[src/rtl/weight_loader_pkg.sv]
// Shared definitions for the weight loader: FSM state encoding, address-field
// layout of the matrix port and the address builder used by the top level.
//
// Address layout of wr_addr / rd_addr:
//   [31:24] ADDR_MASK, [23:13] destination index d, [12:2] source index s, [1:0] 0

`ifndef WEIGHT_ADDR_MASK
`define WEIGHT_ADDR_MASK 8'hC0
`endif

package weight_loader_pkg;

  localparam int IDX_W    = 11;
  localparam int S_LSB    = 2;
  localparam int D_LSB    = 13;
  localparam int MASK_LSB = 24;

  typedef enum logic [2:0] {
    IDLE    = 3'd0,
    WRITE   = 3'd1,
    RD_ADDR = 3'd2,
    RD_DATA = 3'd3,
    DONE    = 3'd4
  } state_t;

  function automatic logic [31:0] pair_addr(input logic [7:0]       mask,
                                            input logic [IDX_W-1:0] s,
                                            input logic [IDX_W-1:0] d);
    logic [31:0] a;
    a                  = '0;
    a[MASK_LSB +: 8]   = mask;
    a[D_LSB +: IDX_W]  = d;
    a[S_LSB +: IDX_W]  = s;
    return a;
  endfunction

endpackage

[src/rtl/weight_loader_pair_counter.sv]
// pair_counter: (s, d) index walker for the weight loader. s is the inner
// index, d the outer one; both run 0..N-1.
//
// Ports:
//   clk, rst_n : clock, asynchronous active-low reset
//   clr        : return both indices to 0
//   adv        : step to the next (s, d) pair (s first, wrapping into d)
//   s, d       : current indices
//   last       : current pair is (N-1, N-1)

module pair_counter
  import weight_loader_pkg::*;
#(
  parameter int N = 8
) (
  input  logic             clk,
  input  logic             rst_n,
  input  logic             clr,
  input  logic             adv,
  output logic [IDX_W-1:0] s,
  output logic [IDX_W-1:0] d,
  output logic             last
);

  localparam logic [IDX_W-1:0] IDX_MAX = IDX_W'(N - 1);

  assign last = (s == IDX_MAX) && (d == IDX_MAX);

  always_ff @(posedge clk or negedge rst_n) begin
    if (!rst_n) begin
      s <= '0;
      d <= '0;
    end else if (clr) begin
      s <= '0;
      d <= '0;
    end else if (adv) begin
      if (s == IDX_MAX) begin
        s <= '0;
        // Wrapping out of the final pair lands on (0,0) for the next run.
        d <= last ? '0 : d + 1'b1;
      end else begin
        s <= s + 1'b1;
      end
    end
  end

endmodule

[src/rtl/weight_loader.sv]
// weight_loader: streams an N x N weight matrix into a matrix memory
// (mode 0) or reads all N*N weights back out as a stream (mode 1).
// Word order is d outer, s inner.
//
// Ports:
//   clk, axi_rstn            : clock, asynchronous active-low reset
//   start, mode              : operation request (mode sampled with start)
//   busy, done               : operation in progress / one-cycle completion pulse
//   s_valid, s_ready, s_data : weight input stream (write mode)
//   m_valid, m_ready, m_data : readback stream (read mode)
//   wready, wr_addr, wdata   : matrix write strobe, address and data
//   rd_addr, rdata           : matrix read address and combinational read data

`ifndef WEIGHT_ADDR_MASK
`define WEIGHT_ADDR_MASK 8'hC0
`endif

module weight_loader
  import weight_loader_pkg::*;
#(
  parameter int         N         = 8,
  parameter logic [7:0] ADDR_MASK = `WEIGHT_ADDR_MASK
) (
  input  logic        clk,
  input  logic        axi_rstn,
  input  logic        start,
  input  logic        mode,
  output logic        busy,
  output logic        done,
  input  logic        s_valid,
  output logic        s_ready,
  input  logic [31:0] s_data,
  output logic        m_valid,
  input  logic        m_ready,
  output logic [31:0] m_data,
  output logic        wready,
  output logic [31:0] wr_addr,
  output logic [31:0] wdata,
  output logic [31:0] rd_addr,
  input  logic [31:0] rdata
);

  state_t           state_q, state_d;
  logic [IDX_W-1:0] idx_s, idx_d;
  logic             idx_last;
  logic             cnt_clr, cnt_adv;
  logic             wr_fire, rd_take;
  logic             vld_p1;
  logic             m_vld_p1;

  pair_counter #(.N(N)) u_pair_counter (
    .clk   (clk),
    .rst_n (axi_rstn),
    .clr   (cnt_clr),
    .adv   (cnt_adv),
    .s     (idx_s),
    .d     (idx_d),
    .last  (idx_last)
  );

  always_ff @(posedge clk or negedge axi_rstn) begin
    if (!axi_rstn) state_q <= IDLE;
    else           state_q <= state_d;
  end

  always_comb begin
    state_d = state_q;
    cnt_clr = 1'b0;
    cnt_adv = 1'b0;
    wr_fire = 1'b0;
    rd_take = 1'b0;
    case (state_q)
      IDLE: begin
        if (start) begin
          cnt_clr = 1'b1;
          state_d = mode ? RD_ADDR : WRITE;
        end
      end
      WRITE: begin
        if (s_valid) begin
          wr_fire = 1'b1;
          cnt_adv = 1'b1;
          if (idx_last) state_d = DONE;
        end
      end
      RD_ADDR: state_d = RD_DATA;
      RD_DATA: begin
        if (m_vld_p1 && m_ready) begin
          rd_take = 1'b1;
          cnt_adv = 1'b1;
          state_d = idx_last ? DONE : RD_ADDR;
        end
      end
      DONE:    state_d = IDLE;
      default: state_d = IDLE;
    endcase
  end

  assign busy    = (state_q != IDLE);
  assign done    = (state_q == DONE);
  assign s_ready = (state_q == WRITE);

  // Stage p1: matrix write, one cycle after the stream handshake.
  always_ff @(posedge clk or negedge axi_rstn) begin
    if (!axi_rstn) begin
      vld_p1  <= 1'b0;
      wr_addr <= '0;
      wdata   <= '0;
    end else begin
      vld_p1 <= wr_fire;
      if (wr_fire) begin
        wr_addr <= pair_addr(ADDR_MASK, idx_s, idx_d);
        wdata   <= s_data;
      end
    end
  end

  assign wready = vld_p1;

  // Readback: rd_addr is registered in RD_ADDR; rdata settles from it, and the
  // first RD_DATA cycle captures it into m_data. m_data then holds until the
  // handshake.
  always_ff @(posedge clk or negedge axi_rstn) begin
    if (!axi_rstn) begin
      rd_addr  <= '0;
      m_data   <= '0;
      m_vld_p1 <= 1'b0;
    end else begin
      if (state_q == RD_ADDR) rd_addr <= pair_addr(ADDR_MASK, idx_s, idx_d);
      if ((state_q == RD_DATA) && !m_vld_p1) begin
        m_data   <= rdata;
        m_vld_p1 <= 1'b1;
      end else if (rd_take) begin
        m_vld_p1 <= 1'b0;
      end
    end
  end

  assign m_valid = m_vld_p1;

endmodule

[config.mk]
export PLATFORM = ihp-sg13g2
export DESIGN_NAME = weight_loader
export DESIGN_NICKNAME = d
export VERILOG_FILES = /design/src/rtl/weight_loader_pkg.sv /design/src/rtl/weight_loader_pair_counter.sv /design/src/rtl/weight_loader.sv
export SDC_FILE = /design/constraint.sdc
export NUM_CORES = 1
export LEC_CHECK = 0
export BUFFER_PORTS_ARGS = -buffer_cell sg13g2_buf_2
export CAP_MARGIN = 20
export CORE_MARGIN = 30
export CORE_UTILIZATION = 35
export CTS_CLUSTER_DIAMETER = 100
export CTS_CLUSTER_SIZE = 4
export DETAILED_ROUTE_END_ITERATION = 8
export GPL_TIMING_DRIVEN = 0
export SYNTH_ARGS = -nofsm -noshare
export SYNTH_HDL_FRONTEND = slang
export SYNTH_SLANG_ARGS = --single-unit
[constraint.sdc]
create_clock -name clk -period 1.2 [get_ports clk]
set_input_delay 0.3 -clock clk [delete_from_list [all_inputs] [get_ports clk]]
set_output_delay 0.3 -clock clk [all_outputs]
set_load 0.1 [all_outputs]
==> run_results.csv, run 1 <==
group,metric,value,unit
clocking,clk_latency,0.38,ns
yosys,syn_area_per_cell,24.48,sq um
power,peakVddDrop,17.12,mV
sta,drv_slew,0,
worst_setup_path,cp_max_fo,7,
layout,layout.nets,845,
layout,final_cells,782,
worst_setup_path,slowest_delay,0.19,ns
routing,drc,0,
power,power_leakage,1082,nW
layout,insertedDiodeCount,0,
placement,portBuffers,186,
sta,drv_fanout,1,
sta,finalCriticalPeriod,1.244,ns
worst_setup_path,start_kind,"flop",
floorplan,coreArea,30550,sq um
flow_run,maxCapViolCount,0,
power,p_per_area,1221,nW/um^2
floorplan,ios,203,
yosys,yosysWarningCount,1,
routing,vias,4487,
placement,dp.cells,687,
routing,drt-vias-per-instance,5.738,
global_route,grt_pass1_vias,4831,
worst_setup_path,critPathRequiredTime,0.90,ns
placement,dpl.hpwl,21590,um
yosys,ys_seq_area_frac,0.6188,
worst_setup_path,worst-r2r-setup-slack,-0.04,ns
global_route,grt_antenna_before_repair,0,
layout,layout_common_cells,"buf_2 (194), dfrbpq_1 (131), mux2_1 (125), buf_1 (71), buf_8 (61)",
layout,stdcell_area,15660,sq um
global_route,grtUsageTotal,0.06342,
worst_setup_path,crit_arrival,0.94,ns
routing,drt.antenna.violating_nets,0,
floorplan,tapCellCount,0,
floorplan,start_util,0.3551,
sta,max_clock_freq,803.9,MHz
floorplan,die_w,236.0,um
worst_setup_path,cpMaxStageDelayCell,"dfrbpq_2",
min_path,hold_class,"primary input to flop",
clocking,cts.sinks,137,
layout,drive_gt1_frac,0.4182,
clocking,hold_buffers,0,
global_route,grt-ovfl-total,0,
routing,wirelength,27810,um
yosys,synth_cell_types,32,
sta,period_share,1.037,
floorplan,die_height,236.0,um
routing,drt-initial-drc-count,245,
global_route,grt_max_degree,17,
routing,firstDrtPassIters,4,
worst_setup_path,crit_family,"buffers and inverters",
placement,place_ws,-0.5513,ns
sta,worst_slack,-0.04397,ns
clocking,cts_buffers,49,
placement,place_congestion,0.5955,
sta,rsz0062_at_grt,"yes",
worst_setup_path,critPathBufInv,3,
clocking,clkSlewWorstSetupHoldPaths,0.03,ns
clocking,cts_buffer_depth,3,
layout,final_common_cell,"buf_2",
worst_setup_path,crit_chain,"buf_8 > buf_16 > and2_2 > buf_16",
sta,fin_skew,0.01798,ns
layout,fill_cells,1611,
placement,dpl_cell_area,13030,sq um
power,power,0.01913,W
layout,syn2layout_area_growth,44.41,%
yosys,syn_inst,443,
outcome,outcome,"finished, violations left",
yosys,yosys_register_bits,137,
routing,wl_per_cell,35.56,um
sta,hold_violations,0,
yosys,synth_area,10850,sq um
clocking,cts_tree,"built",
sta,finalSetupViolCount,29,
sta,slew_headroom,0.8906,
clocking,cts.htree.levels,5,
floorplan,num_rows,46,
outcome,violations,"fanout limit, setup timing",
clocking,clockRootBuffer,"buf_8",
global_route,grt_pass1_wl,38500,um
sta,worstMarginPinSlew,0.2744,ns
worst_setup_path,cp-end-kind,"primary output",
sta,fin_tns_setup,-0.3689,ns
floorplan,die_area,55710,sq um
worst_setup_path,cpMostUsedCell,"buf_16",
worst_setup_path,worstSetupPathType,"flop to primary output",
## state kept, by name, indices dropped and copies added, names as in the netlist
name	cells
m_data	32
m_valid	1
rd_addr	23
state_q	3
u_pair_counter.d	11
u_pair_counter.s	11
wdata	32
wr_addr	23
wready	1
## cell usage after synthesis, drive strengths merged
cell	instances	area [sq um]
tielo	1	7.258
mux2	125	2268
and3	3	38.10
inv	14	76.20
nand4	5	54.43
and4	4	58.06
or4	1	14.52
buf	50	620.5
or3	2	25.40
nor2	21	156.0
o21ai	9	81.65
nand3b	2	25.40
nor2b	10	90.72
a221oi	1	14.52
nand3	5	45.36
a21o	2	25.40
dfrbpq	137	6711
nand2	10	76.20
nor3	11	114.3
a21oi	8	78.02
nand2b	5	45.36
and2	3	27.22
nor4	12	174.2
or2	2	18.14
## metrics by stage
stage / utilization / hold slack [ns]
3_5_place_dp: 0.4267 / 0.3044
3_3_place_gp: 0.4165 / 0.2899
6_report: 0.5128 / 0.1202
2_1_floorplan: - / 0.3168
4_1_cts: 0.4942 / 0.08808
5_1_grt: 0.5128 / 0.07430
## final cells by class
cell class,instances,area [sq um],area share
clock inverter,9,48.99,0.003128
clock buffer,49,1504,0.09603
multi-input combinational,241,3554,0.2269
buffer,46,743.9,0.04749
tie,16,116.1,0.007413
sequential,137,6722,0.4292
timing repair buffer,270,2896,0.1849
inverter,14,78.02,0.004981
## metal layers
metal | vias to the layer above | wire length [um] | global-route usage
Metal3 | 61 | 13320 | 0.1104
Metal1 | 2310 | - | -
Metal2 | 2116 | 14260 | 0.1467
Metal5 | - | 0 | 0
Metal4 | 0 | 228 | 0
## power breakdown
part,internal (W),switching [W]
sequential,0.00742,0.000334
clock,0.00397,0.00169
combinational,0.00180,0.00392
total,0.0132,0.00594
## worst register-to-register path: cells and delay by family, from the launching register on
family        cells  stage delay, ns
flops             1            0.18
buf+inv           2            0.20
mux               1            0.17
simple gates      3            0.59
## cells by family after synthesis
| logic type | share of synthesized area |
|---|---|
| AO/OA/AOI/OAI | 0.01840 |
| flip-flops | 0.6188 |
| other | 0.0006691 |
| AND/OR/NAND/NOR | 0.08883 |
| multiplexers | 0.2091 |
| buffers and inverters | 0.06424 |
## what timing repair did
| action | CTS | global route |
|---|---|---|
| setup buffers | 19 | 23 |
| gates cloned | 0 | 0 |
| pin swaps | 20 | 19 |
| gates resized for setup | 57 | 53 |
| setup endpoints to repair | 129 | 113 |
## worst paths after layout
check | from | to | cells past startpoint
setup / recovery | state_q[0] | s_ready | 4
hold / removal | rdata[11] | m_data[11] | 2
setup reg to reg | u_pair_counter.s[7] | u_pair_counter.d[5] | 6
hold reg to reg | rd_addr[8] | rd_addr[8] | 1
max in group asynchronous | axi_rstn | u_pair_counter.s[8] | 6
min in group asynchronous | axi_rstn | m_data[9] | 3
No activity file was read; power rests on OpenSTA's default activity.
==> run 2: changes to the inputs <==
--- a/config.mk
+++ b/config.mk
@@ -15,4 +15,5 @@
 export GPL_TIMING_DRIVEN = 0
 export SYNTH_ARGS = -nofsm -noshare
 export SYNTH_HDL_FRONTEND = slang
+export SYNTH_HIERARCHICAL = 1
 export SYNTH_SLANG_ARGS = --single-unit
==> run 2 against run 1 <==
  * The flow still finishes with violations (fanout limit, setup timing)
  * Clock skew is 0.013 ns lower
  * Cell count is 2.9% lower
  * Sequential cell count stayed put
  * Synthesized cell count is 8.4% lower
  * Via count is 5.1% lower
  * Area after synthesis is 4.3% lower
  * Sequential power is 12% higher
  * Wire length is 3.9% lower
  * Register-to-register slack worse by 0.096 ns
  * Global-route usage hardly changed
  * First-iteration DRC count is 37% lower
  * Critical path type unchanged
  * Largest cell class unchanged
  * Highest routed layer is now Metal5
==> run_results.csv, run 2 <==
group,metric,value,unit
outcome,outcome,"finished, violations left",
outcome,violations,"fanout limit, setup timing",
worst_setup_path,timing.rr.start,"state_q[2]",
yosys,yosysTopAreaCell,"dfrbpq_1",
global_route,grt_antenna_before_repair,0,
power,power_leakage,1030,nW
floorplan,start_util,0.3552,
layout,final_cells,759,
layout,insertedDiodeCount,0,
routing,drt-initial-drc-count,155,
clocking,hold_buffers,0,
yosys,syn_area_per_cell,25.57,sq um
worst_setup_path,cp_max_fo,5,
sta,drv_slew,0,
yosys,synthFlopType,"dfrbpq_1",
layout,syn2layout_area_growth,44.98,%
floorplan,die_w,232.2,um
clocking,cts_buffers,49,
yosys,synth_cell_types,33,
layout,fill_cells,1550,
clocking,cts_tree,"built",
worst_setup_path,worst-r2r-setup-slack,-0.14,ns
floorplan,die_height,232.2,um
routing,vias,4259,
routing,wl_per_cell,35.21,um
min_path,hp-start,"s_data[6]",
routing,routedLengthmetal2,13080,um
sta,finalSetupViolCount,21,
worst_setup_path,critPathRequiredTime,0.90,ns
sta,max_clock_freq,743.3,MHz
sta,slew_headroom,0.8672,
global_route,grt_pass1_vias,4645,
floorplan,num_rows,45,
yosys,ys_seq_area_frac,0.6465,
yosys,yosys.cell_count.top_type,"dfrbpq_1",
routing,wirelength,26720,um
yosys,yosysWarningCount,4,
yosys,synth_largest_type_area_fraction,0.6465,
global_route,grt_pass1_wl,37750,um
routing,firstDrtPassIters,4,
layout,largestRegisters,"m_data x32, wdata x32",
flow_run,maxCapViolCount,0,
power,peakVddDrop,14.86,mV
global_route,grt-ovfl-total,0,
clocking,cts.sinks,137,
floorplan,coreArea,29230,sq um
routing,wl_metal3,13510,um
worst_setup_path,crit_path_start,"state_q[1]",
worst_setup_path,endpoint,"busy",
layout,final_core_util,0.5150,
layout,layout_common_cells,"buf_2 (193), dfrbpq_1 (122), mux2_1 (110), buf_1 (86), buf_8 (58)",
clocking,clkSlewWorstSetupHoldPaths,0.02,ns
clocking,clk_latency,0.37,ns
sta,whs,0.1216,ns
placement,place_congestion,0.6108,
sta,rsz0062_at_grt,"yes",
sta,worstMarginPinSlew,0.3329,ns
clocking,cts_buffer_depth,3,
worst_setup_path,worst_r2r_path_depth,7,
yosys,synth_area_leaders,"dfrbpq_1 (65%), mux2_1 (19%), buf_8 (1.8%)",
worst_setup_path,worstSetupPathType,"flop to primary output",
sta,period_share,1.121,
placement,portBuffers,186,
min_path,hold_class,"primary input to flop",
sta,fin_tns_setup,-1.849,ns
global_route,grt_max_degree,17,
routing,metal4_length,132,um
layout,drive_gt1_frac,0.4308,
floorplan,tapCellCount,0,
yosys,yosys_register_bits,137,
clocking,cts.htree.levels,5,
sta,finalCriticalPeriod,1.345,ns
worst_setup_path,crit_arrival,1.05,ns
worst_setup_path,cp-end-kind,"primary output",
worst_setup_path,start_kind,"flop",
routing,drt.antenna.violating_nets,0,
sta,worst_slack,-0.1453,ns
routing,drc,0,
global_route,grtUsageTotal,0.06343,
sta,hold_violations,0,
placement,dp.cells,646,
floorplan,ios,203,
layout,final_common_cell,"buf_2",
yosys,synth_commonest_cells,"dfrbpq_1 (137), mux2_1 (110), buf_1 (21)",
worst_setup_path,r2r_end,"u_pair_counter/d[9]",
yosys,syn_inst,406,
sta,drv_fanout,1,
routing,drt-vias-per-instance,5.611,
power,p_per_area,1497,nW/um^2
sta,fin_skew,0.005330,ns
floorplan,die_area,53930,sq um
yosys,synth_area,10380,sq um
placement,dpl.hpwl,20560,um
layout,layout.nets,822,
power,power,0.02254,W
clocking,clockRootBuffer,"buf_8",
[run 2: changes by cell type after synthesis, sizes merged, moves of 4 or more]
cell   change
mux2      -13
nor3       -5
inv        -8
xor2       +8
xnor2      +4
nor4       -8
buf       -16
and2       +4
or2        +5
nor2b      -6
[run 2: logic make-up (layout without fill, tap and decap cells)]
group	count (synthesis)	after routing	share of synthesized area
compound gates	19	19	0.01818
xor+xnor	12	12	0.01678
buf+inv	40	378	0.04089
flops	137	137	0.6465
mux	112	112	0.1961
other cells	1	16	0.0006991
simple gates	85	85	0.08092
[run 2: power breakdown]
group	total [W]	switching [W]	internal [W]
registers	0.00873	0.000564	0.00816
clock network	0.00561	0.00164	0.00397
logic	0.00820	0.00591	0.00229
[run 2: area by class of cell]
cell class	instances	area [sq um]	area share
Buffer	30	428.2	0.02845
Clock buffer	49	1504	0.09993
Clock inverter	9	48.99	0.003255
Inverter	6	32.66	0.002170
Multi-Input combinational cell	228	3348	0.2224
Sequential cell	137	6739	0.4477
Tie cell	16	116.1	0.007715
Timing Repair Buffer	284	2836	0.1884
[run 2: worst min-delay path by stage]
| stage | to | slack (ns) | cells past startpoint |
|---|---|---|---|
| 6_report | wdata[6] | 0.12 | 2 |
| 5_1_grt | wdata[16] | 0.10 | 2 |
| 4_1_cts | wdata[6] | 0.10 | 2 |
| 3_5_place_dp | wdata[27] | 0.31 | 1 |
| 3_3_place_gp | wdata[18] | 0.31 | 1 |
| 2_1_floorplan | state_q[1] | 0.29 | 1 |
[run 2: repair_timing]
item,CTS,global route
setup endpoints to repair,124,107
gates resized for setup,68,27
setup buffers,38,28
pin swaps,27,17
cloned,0,0
[run 2: stage by stage]
stage,area (sq um),worst slack (ns)
2_1_floorplan,10610,-0.2424
3_3_place_gp,12290,-0.9746
3_5_place_dp,12580,-0.6881
4_1_cts,14810,-0.1749
5_1_grt,15050,-0.2425
6_report,15050,-0.1453
[run 2: worst max-delay path, stage by stage, from the launching register on]
cell      delay (ns)
dfrbpq_2        0.20
buf_1           0.08
buf_8           0.08
nor2_2          0.06
nand2b_1        0.11
buf_8           0.14
[run 2: routing by layer]
metal,part of all wire,track usage
Metal3,0.51,0.1183
Metal5,0.00011,0
Metal4,0.0049,0
Metal2,0.49,0.1367
==> run 3: changes to the inputs <==
--- a/config.mk
+++ b/config.mk
@@ -8,11 +8,12 @@
 export BUFFER_PORTS_ARGS = -buffer_cell sg13g2_buf_2
 export CAP_MARGIN = 20
 export CORE_MARGIN = 30
-export CORE_UTILIZATION = 35
+export CORE_UTILIZATION = 50
 export CTS_CLUSTER_DIAMETER = 100
 export CTS_CLUSTER_SIZE = 4
 export DETAILED_ROUTE_END_ITERATION = 8
 export GPL_TIMING_DRIVEN = 0
+export PLACE_DENSITY = 0.8
 export SYNTH_ARGS = -nofsm -noshare
 export SYNTH_HDL_FRONTEND = slang
 export SYNTH_HIERARCHICAL = 1
==> run 3 against run 2 <==
  * Largest power group unchanged
  * Non-clock buffer count grew 2
  * Largest cell class unchanged
  * The run still ends with fanout limit, setup timing unresolved
  * Register-to-register slack is essentially flat
  * Sequential share of layout area is essentially flat
  * Die area shrank 23%
  * Highest routed layer is now Metal4
  * Worst hold slack gained 0.0073 ns
==> run_results.csv, run 3 (synthesis gave the netlist of run 2 again) <==
group,metric,value,unit
floorplan,tapCellCount,0,
worst_setup_path,crit_arrival,1.57,ns
routing,drc,0,
worst_setup_path,worstSetupPathType,"flop to flop",
global_route,grt_pass1_wl,36840,um
min_path,hp-start,"s_data[13]",
placement,dpl_cell_area,12580,sq um
min_path,holdPathStages,2,
global_route,grt_use_metal4,0.0002105,
routing,vias,4393,
routing,drt-vias-per-instance,5.773,
routing,drt-initial-drc-count,180,
floorplan,die_area,41650,sq um
clocking,cts.htree.levels,5,
worst_setup_path,r2r_end,"u_pair_counter/s[10]",
global_route,grt_max_degree,17,
worst_setup_path,cpMaxStageDelayCell,"dfrbpq_2",
sta,max_clock_freq,750.2,MHz
sta,finalCriticalPeriod,1.333,ns
worst_setup_path,worst_r2r_path_depth,9,
sta,hold_violations,0,
floorplan,start_util,0.5036,
layout,syn2layout_area_growth,44.84,%
global_route,top_usage_layer,"Metal2",
floorplan,die_w,204.1,um
placement,dp.cells,646,
layout,drive_gt1_frac,0.4244,
sta,worst_slack,-0.1331,ns
power,power_leakage,502.6,nW
sta,slew_headroom,0.8874,
layout,largestRegisters,"m_data x32, wdata x32",
sta,fin_tns_setup,-1.559,ns
layout,stdcell_area,15040,sq um
global_route,grt_antenna_before_repair,0,
worst_setup_path,critPathBufInv,3,
clocking,cts_tree,"built",
floorplan,coreArea,20620,sq um
routing,wl_per_cell,35.02,um
layout,final_common_cell,"buf_2",
clocking,clk_latency,0.36,ns
clocking,cts_buffers,49,
routing,drt.antenna.violating_nets,0,
placement,portBuffers,186,
worst_setup_path,slowest_delay,0.21,ns
global_route,grt-ovfl-total,0,
worst_setup_path,worst-r2r-setup-slack,-0.13,ns
layout,insertedDiodeCount,0,
floorplan,num_rows,38,
worst_setup_path,crit_chain,"nand2b_1 > a21oi_2 > and4_1 > buf_1 > buf_8 > buf_8 > nand3_1 > or3_1 > a21oi_1",
clocking,clockRootBuffer,"buf_8",
clocking,cts_buffer_depth,3,
flow_run,maxCapViolCount,0,
clocking,cts.sinks,137,
sta,drv_slew,0,
sta,whs,0.1289,ns
power,p_per_area,1498,nW/um^2
layout,final_cells,761,
worst_setup_path,cpMostUsedCell,"buf_8",
power,peakVddDrop,14.25,mV
outcome,violations,"fanout limit, setup timing",
sta,period_share,1.111,
routing,firstDrtPassIters,6,
min_path,whs_endpoint,"wdata[13]",
worst_setup_path,cp-end-kind,"flop",
layout,fill_cells,825,
placement,place_congestion,0.6216,
placement,dpl.hpwl,19900,um
worst_setup_path,critPathRequiredTime,1.43,ns
sta,worstMarginPinSlew,0.2823,ns
routing,wirelength,26650,um
worst_setup_path,start_kind,"flop",
worst_setup_path,timing.rr.start,"state_q[1]",
floorplan,die_height,204.1,um
floorplan,ios,203,
global_route,grtUsageTotal,0.08000,
global_route,globalRoutemetal2Util,0.1929,
layout,layout_common_cells,"buf_2 (191), dfrbpq_1 (123), mux2_1 (110), buf_1 (90), buf_8 (56)",
sta,finalSetupViolCount,19,
sta,fin_skew,0.009010,ns
sta,drv_fanout,1,
worst_setup_path,crit_family,"simple AND/OR/NAND/NOR gates",
clocking,clkSlewWorstSetupHoldPaths,0.03,ns
min_path,hold_class,"primary input to flop",
sta,rsz0062_at_grt,"yes",
clocking,hold_buffers,0,
global_route,grtUsagemetal3,0.1331,
global_route,grt_pass1_vias,4602,
layout,layout.nets,824,
outcome,outcome,"finished, violations left",
worst_setup_path,cp_max_fo,8,
run 3: where the power goes:
part / switching (W) / internal, W / total [W]
combinational: 0.00589 / 0.00230 / 0.00819
clock: 0.00166 / 0.00397 / 0.00563
sequential: 0.000546 / 0.00816 / 0.00871
total: 0.00809 / 0.0144 / 0.0225
run 3: worst max path at each step:
stage                     from              endpoint  cells past startpoint
finish              state_q[1]  u_pair_counter/s[10]                      9
CTS                 state_q[1]   u_pair_counter/d[9]                      9
floorplan              m_valid   u_pair_counter/d[9]                      6
detailed placement  state_q[1]   u_pair_counter/s[8]                     12
global placement      axi_rstn             wdata[24]                      1
global route        state_q[1]   u_pair_counter/d[5]                      9
run 3: per-stage QoR:
stage | setup WS [ns] | power (W) | utilization
final | -0.1331 | 0.02252 | 0.7294
after global routing | -0.2305 | 0.02317 | 0.7294
after CTS | -0.1780 | 0.02235 | 0.7121
after detailed placement | -0.6582 | 0.01651 | 0.6101
after global placement | -0.9543 | 0.01634 | 0.5964
after floorplan | -0.2424 | 0.01473 | -
run 3: layer usage:
layer	vias up	share of wire	wire length, um
Metal5	-	0	0
Metal4	0	0.033	874
Metal3	111	0.45	12020
Metal2	2064	0.52	13750
Metal1	2218	-	-
run 3: layout make-up:
class	count	area, sq um	area share
flip-flops and latches	137	6737	0.4480
multi-input cells	228	3340	0.2221
repair buffers	285	2805	0.1865
clock buffers	49	1504	0.1000
plain buffers	31	451.8	0.03004
tie cells	16	116.1	0.007722
clock inverters	9	48.99	0.003258
inverters	6	34.47	0.002292
run 3: timing repair:
action / 4_1_cts / 5_1_grt
setup endpoints to repair: 124 / 108
setup buffers: 32 / 37
gates resized for setup: 57 / 33
pin swaps: 17 / 16
